==> src/rtl/dma_slot_arbiter_if.sv <==
// Chip-bus slot arbiter bus bundle: beam position, DMA/CPU requests in,
// slot grant, channel indices and stats readback out.
interface dma_slot_arbiter_if;
  logic        slot_stb;
  logic [7:0]  HCTR;
  logic        dsk_req;
  logic [3:0]  aud_req;
  logic [7:0]  spr_req;
  logic        bpl_en;
  logic [2:0]  bpl_num;
  logic [7:0]  ddfstrt;
  logic [7:0]  ddfstop;
  logic        cop_req;
  logic        blt_req;
  logic        blt_nasty;
  logic        cpu_req;
  logic        vsync_stb;
  logic [2:0]  stat_sel;
  logic [7:0]  gnt;
  logic [2:0]  bpl_plane;
  logic [2:0]  spr_num;
  logic [1:0]  aud_ch;
  logic        cpu_ack;
  logic        PAD_NDBR;
  logic [15:0] stat_cnt;

  // Arbiter side
  modport slave (
    input  slot_stb, HCTR, dsk_req, aud_req, spr_req, bpl_en, bpl_num,
           ddfstrt, ddfstop, cop_req, blt_req, blt_nasty, cpu_req,
           vsync_stb, stat_sel,
    output gnt, bpl_plane, spr_num, aud_ch, cpu_ack, PAD_NDBR, stat_cnt
  );

  // Beam counter / requester side
  modport master (
    output slot_stb, HCTR, dsk_req, aud_req, spr_req, bpl_en, bpl_num,
           ddfstrt, ddfstop, cop_req, blt_req, blt_nasty, cpu_req,
           vsync_stb, stat_sel,
    input  gnt, bpl_plane, spr_num, aud_ch, cpu_ack, PAD_NDBR, stat_cnt
  );
endinterface

==> src/rtl/dma_slot_arbiter.sv <==
// dma_slot_arbiter: picks one chip-bus owner per colour-clock slot
// (refresh, disk, audio, bitplane, sprite, copper, blitter, CPU).
// Optional build macro ARB_STATS_EN adds per-owner granted-slot counters
// readable through stat_cnt; without it stat_cnt is tied to zero.
module dma_slot_arbiter #(
  parameter logic [7:0]  REF_FIRST  = 8'h03,
  parameter logic [7:0]  DSK_FIRST  = 8'h0B,
  parameter logic [7:0]  AUD_FIRST  = 8'h11,
  parameter logic [7:0]  SPR_FIRST  = 8'h19,
  parameter int unsigned CPU_STARVE = 3
) (
  input  logic               PAD_C28M,
  input  logic               PAD_NRST,
  dma_slot_arbiter_if.slave  bus
);

  typedef enum logic [1:0] {
    BPL_IDLE  = 2'd0,
    BPL_FETCH = 2'd1,
    BPL_LAST  = 2'd2
  } bpl_state_e;

  localparam logic [2:0] STARVE_LIM = 3'(CPU_STARVE);

  bpl_state_e bpl_state_q, bpl_state_d;

  logic [7:0] gnt_q, gnt_d;
  logic [2:0] plane_q, plane_d;
  logic [2:0] spr_q, spr_d;
  logic [1:0] aud_q, aud_d;
  logic [2:0] starve_q, starve_d;
  logic       cpu_ack_q;
  logic       ndbr_q;

  logic [7:0] hctr;
  logic [7:0] ref_off, dsk_off, aud_off, spr_off, grp_off;
  logic [2:0] grp_k;
  logic [2:0] k_plane;
  logic [1:0] aud_idx;
  logic [2:0] spr_idx;
  logic       ref_hit, dsk_hit, aud_hit, spr_hit, cop_hit, bpl_hit;
  logic       bpl_abort, bpl_active;

  assign hctr = bus.HCTR;

  // Offsets from each channel's first slot; slots below the first wrap to
  // large values so a single upper-bound compare selects the window.
  assign ref_off = hctr - REF_FIRST;
  assign dsk_off = hctr - DSK_FIRST;
  assign aud_off = hctr - AUD_FIRST;
  assign spr_off = hctr - SPR_FIRST;
  assign grp_off = hctr - bus.ddfstrt;
  assign grp_k   = grp_off[2:0];

  assign aud_idx = aud_off[2:1];
  assign spr_idx = spr_off[4:2];

  assign ref_hit = (ref_off <= 8'd6) && !ref_off[0];
  assign dsk_hit = (dsk_off <= 8'd4) && !dsk_off[0] && bus.dsk_req;
  assign aud_hit = (aud_off <= 8'd6) && !aud_off[0] && bus.aud_req[aud_idx];
  assign spr_hit = (spr_off <= 8'd30) && !spr_off[0] && bus.spr_req[spr_idx];
  assign cop_hit = !hctr[0] && bus.cop_req;

  // Plane fetched at each position of an 8-slot fetch group (0 = no fetch)
  always_comb begin
    k_plane = 3'd0;
    case (grp_k)
      3'd1:    k_plane = 3'd4;
      3'd2:    k_plane = 3'd6;
      3'd3:    k_plane = 3'd2;
      3'd5:    k_plane = 3'd3;
      3'd6:    k_plane = 3'd5;
      3'd7:    k_plane = 3'd1;
      default: k_plane = 3'd0;
    endcase
  end

  assign bpl_abort = (hctr == 8'd0) || !bus.bpl_en;

  // Bitplane fetch window: next state and whether this slot is inside it.
  // The start slot itself opens the first group, so a stop at or before the
  // start goes straight to the last group.
  always_comb begin
    bpl_state_d = bpl_state_q;
    bpl_active  = 1'b0;
    if (bpl_abort) begin
      bpl_state_d = BPL_IDLE;
    end else begin
      case (bpl_state_q)
        BPL_IDLE: begin
          if (hctr == bus.ddfstrt) begin
            bpl_active  = 1'b1;
            bpl_state_d = (hctr >= bus.ddfstop) ? BPL_LAST : BPL_FETCH;
          end
        end
        BPL_FETCH: begin
          bpl_active = 1'b1;
          if ((grp_k == 3'd0) && (hctr >= bus.ddfstop)) begin
            bpl_state_d = BPL_LAST;
          end
        end
        BPL_LAST: begin
          bpl_active = 1'b1;
          if (grp_k == 3'd7) begin
            bpl_state_d = BPL_IDLE;
          end
        end
        default: bpl_state_d = BPL_IDLE;
      endcase
    end
  end

  assign bpl_hit = bpl_active && (k_plane != 3'd0) && (k_plane <= bus.bpl_num);

  // Fixed-priority slot winner; blitter/CPU share leftover slots with a
  // starvation counter that only moves on slots they actually contest.
  always_comb begin
    gnt_d    = 8'd0;
    plane_d  = 3'd0;
    spr_d    = 3'd0;
    aud_d    = 2'd0;
    starve_d = starve_q;
    if (ref_hit) begin
      gnt_d[0] = 1'b1;
    end else if (dsk_hit) begin
      gnt_d[1] = 1'b1;
    end else if (aud_hit) begin
      gnt_d[2] = 1'b1;
      aud_d    = aud_idx;
    end else if (bpl_hit) begin
      gnt_d[3] = 1'b1;
      plane_d  = k_plane;
    end else if (spr_hit) begin
      gnt_d[4] = 1'b1;
      spr_d    = spr_idx;
    end else if (cop_hit) begin
      gnt_d[5] = 1'b1;
    end else if (bus.blt_req && bus.cpu_req) begin
      if (!bus.blt_nasty && (starve_q == STARVE_LIM)) begin
        gnt_d[7] = 1'b1;
        starve_d = 3'd0;
      end else begin
        gnt_d[6] = 1'b1;
        if (!bus.blt_nasty) begin
          starve_d = starve_q + 3'd1;
        end
      end
    end else if (bus.blt_req) begin
      gnt_d[6] = 1'b1;
    end else if (bus.cpu_req) begin
      gnt_d[7] = 1'b1;
      starve_d = 3'd0;
    end
    if (!bus.cpu_req) begin
      starve_d = 3'd0;
    end
  end

  // Bitplane window state advances once per slot
  always_ff @(posedge PAD_C28M or negedge PAD_NRST) begin
    if (!PAD_NRST) begin
      bpl_state_q <= BPL_IDLE;
    end else if (bus.slot_stb) begin
      bpl_state_q <= bpl_state_d;
    end
  end

  // Slot decision register: winner and indices held for the whole slot
  always_ff @(posedge PAD_C28M or negedge PAD_NRST) begin
    if (!PAD_NRST) begin
      gnt_q    <= 8'd0;
      plane_q  <= 3'd0;
      spr_q    <= 3'd0;
      aud_q    <= 2'd0;
      starve_q <= 3'd0;
      ndbr_q   <= 1'b1;
    end else if (bus.slot_stb) begin
      gnt_q    <= gnt_d;
      plane_q  <= plane_d;
      spr_q    <= spr_d;
      aud_q    <= aud_d;
      starve_q <= starve_d;
      ndbr_q   <= ~|gnt_d[6:0];
    end
  end

  // CPU acknowledge: a single tick, on the tick the CPU grant loads
  always_ff @(posedge PAD_C28M or negedge PAD_NRST) begin
    if (!PAD_NRST) begin
      cpu_ack_q <= 1'b0;
    end else begin
      cpu_ack_q <= bus.slot_stb && gnt_d[7];
    end
  end

  assign bus.gnt       = gnt_q;
  assign bus.bpl_plane = plane_q;
  assign bus.spr_num   = spr_q;
  assign bus.aud_ch    = aud_q;
  assign bus.cpu_ack   = cpu_ack_q;
  assign bus.PAD_NDBR  = ndbr_q;

`ifdef ARB_STATS_EN
  logic [15:0] cnt_all [8];

  // vsync_stb is sampled with slot_stb, like every other input
  generate
    for (genvar gi = 0; gi < 8; gi++) begin : g_stat
      logic [15:0] cnt_q;
      // Saturating granted-slot count for owner gi, restarted each frame
      always_ff @(posedge PAD_C28M or negedge PAD_NRST) begin
        if (!PAD_NRST) begin
          cnt_q <= 16'd0;
        end else if (bus.slot_stb) begin
          if (bus.vsync_stb) begin
            cnt_q <= {15'd0, gnt_d[gi]};
          end else if (gnt_d[gi] && (cnt_q != 16'hFFFF)) begin
            cnt_q <= cnt_q + 16'd1;
          end
        end
      end
      assign cnt_all[gi] = cnt_q;
    end
  endgenerate

  assign bus.stat_cnt = cnt_all[bus.stat_sel];
`else
  logic unused_stats;
  assign unused_stats = ^{bus.vsync_stb, bus.stat_sel};
  assign bus.stat_cnt = 16'd0;
`endif

endmodule

==> src/flat_wrapper.sv <==
// flat-port wrapper written by rule: the top's interface ports become plain ports
module dma_slot_arbiter_flat 
#(
  parameter logic [7:0]  REF_FIRST  = 8'h03,
  parameter logic [7:0]  DSK_FIRST  = 8'h0B,
  parameter logic [7:0]  AUD_FIRST  = 8'h11,
  parameter logic [7:0]  SPR_FIRST  = 8'h19,
  parameter int unsigned CPU_STARVE = 3
)
  (PAD_C28M, PAD_NRST, bus_slot_stb, bus_HCTR, bus_dsk_req, bus_aud_req, bus_spr_req, bus_bpl_en, bus_bpl_num, bus_ddfstrt, bus_ddfstop, bus_cop_req, bus_blt_req, bus_blt_nasty, bus_cpu_req, bus_vsync_stb, bus_stat_sel, bus_gnt, bus_bpl_plane, bus_spr_num, bus_aud_ch, bus_cpu_ack, bus_PAD_NDBR, bus_stat_cnt);
  dma_slot_arbiter_if bus_i ();
  input  logic PAD_C28M;
  input  logic PAD_NRST;
  input wire logic [$bits(bus_i.slot_stb)-1:0] bus_slot_stb;
  input wire logic [$bits(bus_i.HCTR)-1:0] bus_HCTR;
  input wire logic [$bits(bus_i.dsk_req)-1:0] bus_dsk_req;
  input wire logic [$bits(bus_i.aud_req)-1:0] bus_aud_req;
  input wire logic [$bits(bus_i.spr_req)-1:0] bus_spr_req;
  input wire logic [$bits(bus_i.bpl_en)-1:0] bus_bpl_en;
  input wire logic [$bits(bus_i.bpl_num)-1:0] bus_bpl_num;
  input wire logic [$bits(bus_i.ddfstrt)-1:0] bus_ddfstrt;
  input wire logic [$bits(bus_i.ddfstop)-1:0] bus_ddfstop;
  input wire logic [$bits(bus_i.cop_req)-1:0] bus_cop_req;
  input wire logic [$bits(bus_i.blt_req)-1:0] bus_blt_req;
  input wire logic [$bits(bus_i.blt_nasty)-1:0] bus_blt_nasty;
  input wire logic [$bits(bus_i.cpu_req)-1:0] bus_cpu_req;
  input wire logic [$bits(bus_i.vsync_stb)-1:0] bus_vsync_stb;
  input wire logic [$bits(bus_i.stat_sel)-1:0] bus_stat_sel;
  output wire logic [$bits(bus_i.gnt)-1:0] bus_gnt;
  output wire logic [$bits(bus_i.bpl_plane)-1:0] bus_bpl_plane;
  output wire logic [$bits(bus_i.spr_num)-1:0] bus_spr_num;
  output wire logic [$bits(bus_i.aud_ch)-1:0] bus_aud_ch;
  output wire logic [$bits(bus_i.cpu_ack)-1:0] bus_cpu_ack;
  output wire logic [$bits(bus_i.PAD_NDBR)-1:0] bus_PAD_NDBR;
  output wire logic [$bits(bus_i.stat_cnt)-1:0] bus_stat_cnt;
  assign bus_i.slot_stb = bus_slot_stb;
  assign bus_i.HCTR = bus_HCTR;
  assign bus_i.dsk_req = bus_dsk_req;
  assign bus_i.aud_req = bus_aud_req;
  assign bus_i.spr_req = bus_spr_req;
  assign bus_i.bpl_en = bus_bpl_en;
  assign bus_i.bpl_num = bus_bpl_num;
  assign bus_i.ddfstrt = bus_ddfstrt;
  assign bus_i.ddfstop = bus_ddfstop;
  assign bus_i.cop_req = bus_cop_req;
  assign bus_i.blt_req = bus_blt_req;
  assign bus_i.blt_nasty = bus_blt_nasty;
  assign bus_i.cpu_req = bus_cpu_req;
  assign bus_i.vsync_stb = bus_vsync_stb;
  assign bus_i.stat_sel = bus_stat_sel;
  assign bus_gnt = bus_i.gnt;
  assign bus_bpl_plane = bus_i.bpl_plane;
  assign bus_spr_num = bus_i.spr_num;
  assign bus_aud_ch = bus_i.aud_ch;
  assign bus_cpu_ack = bus_i.cpu_ack;
  assign bus_PAD_NDBR = bus_i.PAD_NDBR;
  assign bus_stat_cnt = bus_i.stat_cnt;
  dma_slot_arbiter #(.REF_FIRST(REF_FIRST), .DSK_FIRST(DSK_FIRST), .AUD_FIRST(AUD_FIRST), .SPR_FIRST(SPR_FIRST), .CPU_STARVE(CPU_STARVE)) u_core (.PAD_C28M(PAD_C28M), .PAD_NRST(PAD_NRST), .bus(bus_i));
endmodule
==> config.mk <==
export PLATFORM = ihp-sg13g2
export DESIGN_NAME = dma_slot_arbiter_flat
export DESIGN_NICKNAME = d
export VERILOG_FILES = /design/src/rtl/dma_slot_arbiter_if.sv /design/src/rtl/dma_slot_arbiter.sv /design/src/flat_wrapper.sv
export SDC_FILE = /design/constraint.sdc
export NUM_CORES = 1
export LEC_CHECK = 0
export BUFFER_PORTS_ARGS = -buffer_cell sg13g2_buf_4
export CAP_MARGIN = 20
export CORE_MARGIN = 25
export CORE_UTILIZATION = 52
export CTS_BUF_LIST = sg13g2_buf_8 sg13g2_buf_16
export CTS_CLUSTER_DIAMETER = 200
export CTS_CLUSTER_SIZE = 4
export DETAILED_ROUTE_END_ITERATION = 12
export PLACE_DENSITY_LB_ADDON = 0.12
export SLEW_MARGIN = 20
export SYNTH_ARGS = -nofsm -noshare
export SYNTH_HDL_FRONTEND = slang
export SYNTH_SLANG_ARGS = --single-unit
==> constraint.sdc <==
create_clock -name PAD_C28M -period 1.7 [get_ports PAD_C28M]
set_input_delay 0.085 -clock PAD_C28M [delete_from_list [all_inputs] [get_ports PAD_C28M]]
set_output_delay 0.085 -clock PAD_C28M [all_outputs]
set_load 0.02 [all_outputs]
==> results of run 1 <==
==> power groups by stage <==
| stage | clock network [µW] | logic (µW) | registers [µW] |
|---|---|---|---|
| floorplan | 0 | 193 | 789 |
| global placement | 0 | 305 | 786 |
| detailed placement | 0 | 309 | 786 |
| CTS | 350 | 311 | 780 |
| global route | 371 | 346 | 782 |
| finish | 345 | 313 | 781 |
==> per-layer routing <==
metal | GRT usage (%) | part of all wire (%)
Metal5 | 0 | 0
Metal4 | 0 | 2.3
Metal3 | 10.4 | 44
Metal2 | 16.6 | 53
==> area by class of cell <==
cell class                      instances  area (µm²)
Inverter                               20         109
Timing Repair Buffer                   84        1090
Sequential cell                        23        1130
Multi-Input combinational cell        213        2230
Fill cell                             379        2270
Clock buffer                            5         118
Tie cell                               16         116
Clock inverter                          1        5.44
==> synth_stat cells, types with 7 or more instances <==
library cell / count / area (µm²)
nand2b_1: 11 / 99.8
o21ai_1: 33 / 299
nor3_1: 15 / 136
mux2_1: 8 / 145
nor2_1: 16 / 116
inv_1: 20 / 109
xnor2_1: 9 / 131
nor2b_1: 10 / 90.7
a21o_1: 7 / 88.9
a21oi_1: 8 / 72.6
nand4_1: 7 / 76.2
buf_1: 19 / 138
a221oi_1: 9 / 131
dfrbpq_1: 23 / 1130
and2_1: 7 / 63.5
nand2_1: 27 / 196
==> registers in the layout (all words and copies together) (netlist names) <==
register              cells
u_core.bus.bpl_plane      3
u_core.bus.spr_num        3
u_core.bus.cpu_ack        1
u_core.starve_q           3
u_core.bpl_state_q        2
u_core.bus.gnt            8
u_core.bus.PAD_NDBR       1
u_core.bus.aud_ch         2
==> worst max path at each step <==
stage	to	cells after the start	from	slack, ns
after floorplan	u_core.bus.bpl_plane[0]$_DFFE_PN0P_	8	bus_ddfstrt[2]	0.40
after global placement	u_core.starve_q[2]$_DFFE_PN0P_	9	bus_HCTR[2]	0.11
after detailed placement	u_core.starve_q[2]$_DFFE_PN0P_	9	bus_HCTR[2]	0.10
after CTS	u_core.starve_q[2]$_DFFE_PN0P_	9	bus_HCTR[2]	0.24
after global routing	u_core.bus.spr_num[1]$_DFFE_PN0P_	9	bus_HCTR[2]	0.09
final	u_core.starve_q[2]$_DFFE_PN0P_	9	bus_HCTR[2]	0.21
==> layout by cell type, fill, tap and decap left out, drive strengths merged, types with 12 or more instances in the layout <==
master  instances
o21ai          33
nand2          27
dfrbpq         23
inv            21
tielo          16
nand2b         13
nor3           15
nor2b          12
nor2           18
buf            89
==> stage by stage <==
step                power (µW)  hold slack [ns]  cells
CTS                       1440            0.133    362
detailed placement        1100            0.269    356
finish                    1440            0.135    362
global route              1500            0.135    362
floorplan                  982            0.182    302
global placement          1090            0.282    356
==> worst min-delay path, stage by stage <==
cell and delay [ns]:
buf_4 0.06, nand3_1 0.04, o21ai_1 0.06
==> kinds of logic after synthesis <==
| family | share of synthesized area, % |
|---|---|
| and+or+nand+nor | 31.7 |
| AOI/OAI and AO/OA | 17.3 |
| muxes | 4.83 |
| other | 0.191 |
| DFF | 29.7 |
| buffers and inverters | 11.3 |
| xor gates and xnor gates | 4.97 |
==> metrics, run 1 <==
status complete, no violations; post-layout instance area 4800 µm²; delay-heaviest family, CP compound AO/OA/AOI/OAI gates; Setup Fix Bufs, Post-CTS 0; Port Buf Inserts 65; hold_sp bus_dsk_req; Final HPWL DP 7.34 mm; switching portion of total power 21.2%; Worst Path Required 1.72 ns; initial antenna violation count 0; Seq/Total Area, Yosys 29.7%; # diodes 0; I/O pin cnt 86; clock tree buffer depth 2; first-pass detailed-route iteration total 4; CTS buffer count 5; max-fanout violation count 0; RSZ-0062 raised after global routing false; Die Wd 135 µm; slowest CP cell or3_1; GP Congestion 0.534; Die Height 135 µm; grt ovf 0; YS warnings 1; core box area 7070 µm²; Initial Utilization 53.7%; Post-Place Worst Slack 0.104 ns; DR WL Metal4 202 µm; Hold WC Path Type input pin to flop; Overall Global Routing Usage 6.57%; CP arrival 1.51 ns; Combinational Power Share 21.7%; initial DRC count 100; Setup Total Neg Slack 0 ns; critical path capture point type flop; crit path cell chain buf_4 -> buf_1 -> or3_1 -> a21o_1 -> a221oi_1 -> a22oi_1 -> o21ai_1 -> or2_2 -> o21ai_1; Final Slew Violations 0; fin crit share 87.4%; Worst path max stage delay 0.26 ns; clk sink count 23; Hold Crit Depth 3; Placement Rows 22; Avg Vias per Cell 5.76; count of state elements after synthesis 23; kind of critical path input pin to flop; area of the die 18300 µm²; H-Tree Depth 2; CTS tree built; Hold Path Sink u_core.bus.gnt[1]$_DFFE_PN0P_; via count 2086; total internal power 1130 µW; DR WL/cell 23.8 µm; worst reg2reg path startpoint u_core.bpl_state_q[0]$_DFFE_PN0P_; Syn Area/Cell 13.2 µm²; net switching power 305 µW; CP startpoint kind input pin; Worst Setup Slack, final 0.213 ns; CTS resizes 0; Yosys cell types 36; cells on worst reg2reg path 8; Mapped Area 3800 µm²; WL final 8.62 mm; Post-Syn Instances 287; Crit path buffers/inverters 2; Clock Latency Late Sink 0.14 ns; Final Setup Violations 0; Metal2 WL 4.60 mm; fraction of layout cells with a size suffix above 1 23.2%; DRC 0; Cell Pwr Density 300 nW/µm²; clock slew at reported path FFs 0.03 ns; CP max FO 7; min cycle time layout 1.49 ns; synth-to-layout area growth 26.3%; final hold vios 0; Sequential Power Share 54.3%; Max rail drop VDD 3.38 mV; Hold Buf Count CTS 0; vias in the first global route 2203; Synth Flop Type dfrbpq_1; first-pass GRT wire length 13.7 mm; worst slew pin tran 0.318 ns; flop2flop setup slack 0.43 ns; r2r endpoint u_core.starve_q[1]$_DFFE_PN0P_; Post-DP Area 4670 µm²; most frequent CP cell o21ai_1; skew final 0.00252 ns; Peak Freq 673 MHz; largest net degree at the start of global routing 9; DRT antenna net count 0; Max Cap Viol 0; Leakage 0.171 µW; tap cell count 0; Metal3 WL post-DR 3.82 mm; CTS Root Cell buf_8; Final Util 67.9%; Nets 415; clock share of power 24.0%; Slew HR 87.3%
(Power assumes the default switching activity.)
==> run 2, diff against run 1 <==
--- a/config.mk
+++ b/config.mk
@@ -5,7 +5,7 @@
 export SDC_FILE = /design/constraint.sdc
 export NUM_CORES = 1
 export LEC_CHECK = 0
-export BUFFER_PORTS_ARGS = -buffer_cell sg13g2_buf_4
+export BUFFER_PORTS_ARGS = -buffer_cell sg13g2_buf_1
 export CAP_MARGIN = 20
 export CORE_MARGIN = 25
 export CORE_UTILIZATION = 52
@@ -14,6 +14,7 @@
 export CTS_CLUSTER_SIZE = 4
 export DETAILED_ROUTE_END_ITERATION = 12
 export PLACE_DENSITY_LB_ADDON = 0.12
+export SETUP_SLACK_MARGIN = 0.5
 export SLEW_MARGIN = 20
 export SYNTH_ARGS = -nofsm -noshare
 export SYNTH_HDL_FRONTEND = slang
==> constraint.sdc (replaced) <==
create_clock -name PAD_C28M -period 1.7 [get_ports PAD_C28M]
set_input_delay 0.17 -clock PAD_C28M [delete_from_list [all_inputs] [get_ports PAD_C28M]]
set_output_delay 0.17 -clock PAD_C28M [all_outputs]
set_load 0.02 [all_outputs]
==> run 2 against run 1 <==
Compared with the run above: non-clock buffer count grew 37; clock power is essentially flat; core utilization grew 1.8 points.
==> metrics, run 2 (synthesis gave the netlist of run 1 again) <==
storage element area 1130 µm² (unchanged); synth-to-layout area growth 29.7%; first-pass detailed-route iteration total 4 (unchanged); initial antenna violation count 0 (unchanged); final hold vios 0 (unchanged); Hold Buf Count CTS 0 (unchanged); Worst path max stage delay 0.22 ns (-0.04 ns); fraction of layout cells with a size suffix above 1 13.0% (-10 points); DRC 0 (unchanged); CTS buffer count 5 (unchanged); max-fanout violation count 0 (unchanged); Max Cap Viol 0 (unchanged); Avg Vias per Cell 5.86 (+1.7%); most frequent cells in the layout buf_1, o21ai_1, nand2_1; largest net degree at the start of global routing 9 (unchanged); Finished Layout Cells 399 (+10%); CP arrival 1.45 ns (-0.06 ns); Leakage 0.157 µW (-8.2%); clk sink count 23 (unchanged); Cell Pwr Density 298 nW/µm² (-0.67%); Final Slew Violations 0 (unchanged); tap cell count 0 (unchanged); critical path capture point type flop; RSZ-0062 raised after global routing true; Nets 452 (+8.9%); status complete, no violations; global route hottest layer Metal2; Port Buf Inserts 65 (unchanged); CTS Root Cell buf_8; min cycle time layout 1.43 ns (-0.0531 ns); CP startpoint kind input pin; Metal4 Track Usage GR 0% (unchanged); area of the multi-input gates 2300 µm² (+2.8%); Post-Place Worst Slack 0.0419 ns (-0.0623 ns); DRT antenna net count 0 (unchanged); skew final 0.00348 ns (+0.000962 ns); Placed Cells incl. Taps 369 (+3.7%); slowest CP cell nor4_2; fin crit share 84.3% (-3.1 points); H-Tree Depth 2 (unchanged); Max rail drop VDD 2.99 mV (-12%); Peak Freq 698 MHz (+3.7%); WL final 9.69 mm (+12%); Overall Global Routing Usage 6.94% (+0.38 points); hold slack 0.230 ns (+0.0946 ns); Largest register FFs 8 (unchanged); Setup Total Neg Slack 0 ns (unchanged); clock slew at reported path FFs 0.03 ns (about the same); Placement Rows 22 (unchanged); # diodes 0 (unchanged); GP Congestion 0.524 (-2.0%); first-pass GRT wire length 14.4 mm (+5.4%); clock tree buffer depth 2 (unchanged); I/O pin cnt 86 (unchanged); vias in the first global route 2338 (+6.1%); CP max FO 8 (+1); kind of critical path input pin to flop; Clock Latency Late Sink 0.14 ns (about the same); Worst Setup Slack, final 0.267 ns (+0.0531 ns); CTS tree built; routing usage on Metal2 17.6% (+0.95 points); initial DRC count 179 (+79%); DR WL/cell 24.3 µm (+1.9%); # fillers 388 (+2.4%); core box area 7070 µm² (unchanged); Metal3 usage 11.0% (+0.59 points); grt ovf 0 (unchanged); Die Wd 135 µm (unchanged); worst slew pin tran 0.219 ns (-0.0993 ns); Die Height 135 µm (unchanged); Final Util 69.7% (+1.8 points); Final HPWL DP 7.47 mm (+1.7%); area of the die 18300 µm² (unchanged); via count 2339 (+12%); crit path cell chain buf_16 -> xor2_1 -> mux2_1 -> a221oi_1 -> buf_2 -> nor4_2 -> nor4_2 -> buf_8 -> buf_8 -> o21ai_1 -> nand3b_1; Slew HR 91.3% (+4.0 points); Worst Path Required 1.72 ns (about the same); Final Setup Violations 0 (unchanged); Hold WC Path Type input pin to flop; Initial Utilization 53.7% (unchanged); most common cell after layout, fill and taps aside buf_1
-- run 2: worst max-delay path: cells and delay by family --
family	cells	cell delay (ns)
AO/OA/AOI/OAI	2	0.24
XOR/XNOR	1	0.12
buffers and inverters	4	0.40
multiplexers	1	0.20
AND/OR/NAND/NOR	3	0.31
-- run 2: layer usage --
| metal | wire [µm] | vias to the layer above |
|---|---|---|
| Metal1 | - | 1217 |
| Metal5 | 0 | - |
| Metal4 | 412 | 0 |
| Metal3 | 4170 | 67 |
| Metal2 | 5100 | 1055 |
-- run 2: repair_timing --
item / CTS / global route
setup endpoints to repair: 20 / 18
pin swaps: 16 / 15
setup buffers: 17 / 7
gates resized for setup: 33 / 16
gates cloned: 0 / 0
-- run 2: path summary, 6_finish.rpt --
check,from,to,slack (ns),cells after the start
setup reg to reg,u_core.bpl_state_q[0]$_DFFE_PN0P_,u_core.starve_q[0]$_DFFE_PN0P_,0.42,8
hold / removal,bus_dsk_req,u_core.bus.gnt[1]$_DFFE_PN0P_,0.23,3
hold reg to reg,u_core.bus.gnt[7]$_DFFE_PN0P_,u_core.bus.gnt[7]$_DFFE_PN0P_,0.29,2
setup / recovery,bus_HCTR[2],u_core.starve_q[0]$_DFFE_PN0P_,0.27,11
min in group asynchronous,PAD_NRST,u_core.bus.gnt[0]$_DFFE_PN0P_,0.38,1
max in group asynchronous,PAD_NRST,u_core.bus.aud_ch[0]$_DFFE_PN0P_,0.94,3
-- run 2: final cells by class --
class	count	share of cell area [%]
Clock buffer	5	2.40
Clock inverter	1	0.111
Inverter	20	2.32
Multi-Input combinational cell	213	46.6
Sequential cell	23	22.9
Tie cell	16	2.36
Timing Repair Buffer	121	23.3
-- run 2: report_power, final --
| part | internal (µW) | switching (µW) |
|---|---|---|
| sequential | 766 | 13.0 |
| clock | 218 | 129 |
| combinational | 154 | 186 |
| total | 1140 | 327 |
-- run 2: through the flow --
stage,cell area [µm²],total power [µW]
2_1_floorplan,3950,986
3_3_place_gp,4330,1060
3_5_place_dp,4330,1060
4_1_cts,4760,1450
5_1_grt,4920,1530
6_report,4920,1470
==> run 3, diff against run 2 <==
--- a/config.mk
+++ b/config.mk
@@ -5,10 +5,11 @@
 export SDC_FILE = /design/constraint.sdc
 export NUM_CORES = 1
 export LEC_CHECK = 0
+export ABC_AREA = 1
 export BUFFER_PORTS_ARGS = -buffer_cell sg13g2_buf_1
 export CAP_MARGIN = 20
 export CORE_MARGIN = 25
-export CORE_UTILIZATION = 52
+export CORE_UTILIZATION = 45
 export CTS_BUF_LIST = sg13g2_buf_8 sg13g2_buf_16
 export CTS_CLUSTER_DIAMETER = 200
 export CTS_CLUSTER_SIZE = 4
==> constraint.sdc (replaced) <==
create_clock -name PAD_C28M -period 1.2 [get_ports PAD_C28M]
set_input_delay 0.12 -clock PAD_C28M [delete_from_list [all_inputs] [get_ports PAD_C28M]]
set_output_delay 0.12 -clock PAD_C28M [all_outputs]
set_load 0.02 [all_outputs]
==> run 3 against run 2 <==
Compared with the run above: the flow now finishes with violations (negative setup slack); sequential power is 46% higher; global-route usage fell by 0.51 points; register-to-register slack lost 0.29 ns; die area down 2.2%; power is 49% higher; sequential share of layout area is 0.81 points higher; critical endpoint is now u_core.bus.spr_num[2]$_DFFE_PN0P_; largest power group unchanged.
==> metrics, run 3 <==
largest family of logic cells by synthesized area simple AND/OR/NAND/NOR gates; area of the die 17900 µm² (-2.2%); Peak Freq 826 MHz; # diodes 0 (unchanged); CTS Root Cell buf_8; core box area 6590 µm² (-6.7%); Syn Area/Cell 11.7 µm² (-12%); Final Setup Violations 5 (+5); Max Cap Viol 0 (unchanged); WL final 8.62 mm (-11%); post-layout instance area 4750 µm² (-3.4%); grt ovf 0 (unchanged); Max rail drop VDD 2.70 mV (-9.6%); flop2flop setup slack 0.13 ns (-0.29 ns); failing checks negative setup slack; Leakage 0.142 µW (-9.4%); Avg Vias per Cell 4.98 (-15%); top cell type's share of synthesized area 35.5% (+5.8 points); Overall Global Routing Usage 6.44% (-0.51 points); Nets 479 (+6.0%); worst reg2reg path startpoint u_core.bpl_state_q[0]$_DFFE_PN0P_; Post-Place Worst Slack -0.304 ns (-0.346 ns); clk sink count 23 (unchanged); CP arrival 1.22 ns (-0.23 ns); largest net degree at the start of global routing 9 (unchanged); GP Congestion 0.528 (+0.80%); vias in the first global route 2081 (-11%); most frequent cells in the layout buf_1, nand2_1, inv_1; cells on worst reg2reg path 7 (-1); Placement Rows 21 (-4.5%); DRT antenna net count 0 (unchanged); most common cell after layout, fill and taps aside buf_1; hold_sp bus_cop_req; Cell Pwr Density 460 nW/µm² (+54%); CTS buffer count 5 (unchanged); tap cell count 0 (unchanged); complex-gate fraction of the synthesized area 11.0% (-6.3 points); Largest register FFs 8 (unchanged); DR WL/cell 20.2 µm (-17%); Post-DP Area 4150 µm² (-4.0%); Synth Flop Type dfrbpq_1; Hold Crit Depth 3 (unchanged); Final Slew Violations 0 (unchanged); post-synthesis simple-gate area fraction 36.7% (+5.0 points); Clock Latency Late Sink 0.14 ns (about the same); Placed Cells incl. Taps 396 (+7.3%); Seq/Total Area, Yosys 35.5% (+5.8 points); critical path capture point type flop; initial DRC count 100 (-44%); dominant cell type by area after synthesis dfrbpq_1; min cycle time layout 1.21 ns; Hold Path Sink u_core.bus.gnt[5]$_DFFE_PN0P_; H-Tree Depth 2 (unchanged); CTS tree built; most frequent cells after synthesis nand2_1, inv_1, dfrbpq_1; synth top area cells dfrbpq_1, nand2_1, inv_1, nand3_1, o21ai_1; Hold WC Path Type input pin to flop; Slew HR 91.8% (+0.55 points); CP startpoint kind input pin; most common cell in the netlist nand2_1; r2r endpoint u_core.bus.bpl_plane[0]$_DFFE_PN0P_; Die Height 134 µm (-1.1%); Initial Utilization 48.1% (-5.6 points); clock tree buffer depth 2 (unchanged); YS warnings 1 (unchanged); Yosys cell types 24 (-33%); Port Buf Inserts 65 (unchanged); Hold Buf Count CTS 0 (unchanged); clock slew at reported path FFs 0.03 ns (about the same); Post-Syn Instances 272 (-5.2%); skew final 0.00241 ns (-0.00107 ns); synth-to-layout area growth 49.9%; first-pass GRT wire length 13.0 mm (-9.7%); Finished Layout Cells 426 (+6.8%); XOR/XNOR share of the synthesized area 5.49% (+0.52 points); final hold vios 0 (unchanged); Final Util 72.1% (+2.4 points); Mapped Area 3170 µm² (-16%); post-synthesis mux area share 0% (-4.8 points); Worst Setup Slack, final -0.0101 ns (-0.277 ns); via count 2123 (-9.2%); fraction of layout cells with a size suffix above 1 16.7% (+3.6 points); Final HPWL DP 6.87 mm (-7.9%); Die Wd 134 µm (-1.1%); worst slew pin tran 0.205 ns (-0.0138 ns); first-pass detailed-route iteration total 4 (unchanged); DRC 0 (unchanged); count of state elements after synthesis 23 (unchanged); RSZ-0062 raised after global routing true; status complete, but fails checks; CP max FO 5 (-3); initial antenna violation count 0 (unchanged); max-fanout violation count 0 (unchanged); Worst Path Required 1.21 ns (-0.51 ns); I/O pin cnt 86 (unchanged); kind of critical path input pin to flop; fin crit share 101%
==> run 3: changes by cell type after synthesis, moves of 8 or more <==
| cell | previous run | this run |
|---|---|---|
| o21ai_1 | 33 | 17 |
| a221oi_1 | 9 | 0 |
| nand3_1 | 6 | 22 |
| inv_1 | 20 | 38 |
| nor2b_1 | 10 | 1 |
| mux2_1 | 8 | 0 |
| nand2_1 | 27 | 67 |
==> run 3: power breakdown <==
| group | internal (µW) | switching [µW] |
|---|---|---|
| logic | 250 | 312 |
| registers | 1110 | 25.9 |
| clock network | 309 | 177 |
==> run 3: worst max-delay path by stage <==
stage                    from                                   to  slack, ns  cells past startpoint
2_1_floorplan     bus_HCTR[2]    u_core.bus.spr_num[1]$_DFFE_PN0P_       0.04                      9
3_3_place_gp      bus_HCTR[0]       u_core.starve_q[1]$_DFFE_PN0P_      -0.27                     16
3_5_place_dp      bus_HCTR[0]       u_core.starve_q[0]$_DFFE_PN0P_      -0.30                     16
4_1_cts           bus_HCTR[0]       u_core.starve_q[0]$_DFFE_PN0P_       0.02                     15
5_1_grt        bus_ddfstrt[2]  u_core.bus.bpl_plane[0]$_DFFE_PN0P_      -0.12                     12
6_report          bus_HCTR[1]    u_core.bus.spr_num[2]$_DFFE_PN0P_      -0.01                     15
==> run 3: cells by family (layout without fill, tap and decap cells) <==
kind of cell | after synthesis | in the layout
other | 1 | 16
AOI/OAI and AO/OA | 36 | 36
xor gates and xnor gates | 12 | 12
buffers and inverters | 58 | 197
DFF | 23 | 23
and+or+nand+nor | 142 | 142
==> run 3: area by class of cell <==
class                      count  area [µm²]
fill                         333        1840
clock buffer                   5         118
clock inverter                 1        5.44
inverter                      40         250
multi-input combinational    190        1820
timing repair buffer         151        1320
tie                           16         116
sequential                    23        1130
==> run 3: metrics by stage <==
step / TNS [ns] / power [µW] / hold WS [ns]
after floorplan: 0 / 1420 / 0.217
after global placement: -3.17 / 1600 / 0.278
after detailed placement: -3.51 / 1610 / 0.280
after CTS: 0 / 2160 / 0.191
after global routing: -1.40 / 2300 / 0.213
final: -0.0318 / 2190 / 0.205
==> run 3: worst max-delay path: stages <==
cell and delay [ns]:
buf_16 0.06, nor2_2 0.10, inv_2 0.05, nand2_2 0.03, nand2_2 0.10, buf_2 0.11, nand2b_1 0.04, nand3_1 0.07
nand3_1 0.05, nand2_1 0.07, nor2b_2 0.09, buf_1 0.09, nand3_1 0.08, buf_4 0.10, o21ai_1 0.07
==> run 3: layer usage <==
| layer | track usage [%] | vias up | wire length (µm) |
|---|---|---|---|
| Metal5 | 0 | - | 2 |
| Metal2 | 16.5 | 917 | 4670 |
| Metal3 | 9.97 | 39 | 3700 |
| Metal4 | 0 | 2 | 241 |
| Metal1 | - | 1165 | - |
==> run 3: what timing repair did <==
item / CTS / global route
setup buffers: 15 / 9
endpoints found under the setup margin: 23 / 23
pin swaps: 25 / 21
gates resized for setup: 37 / 12
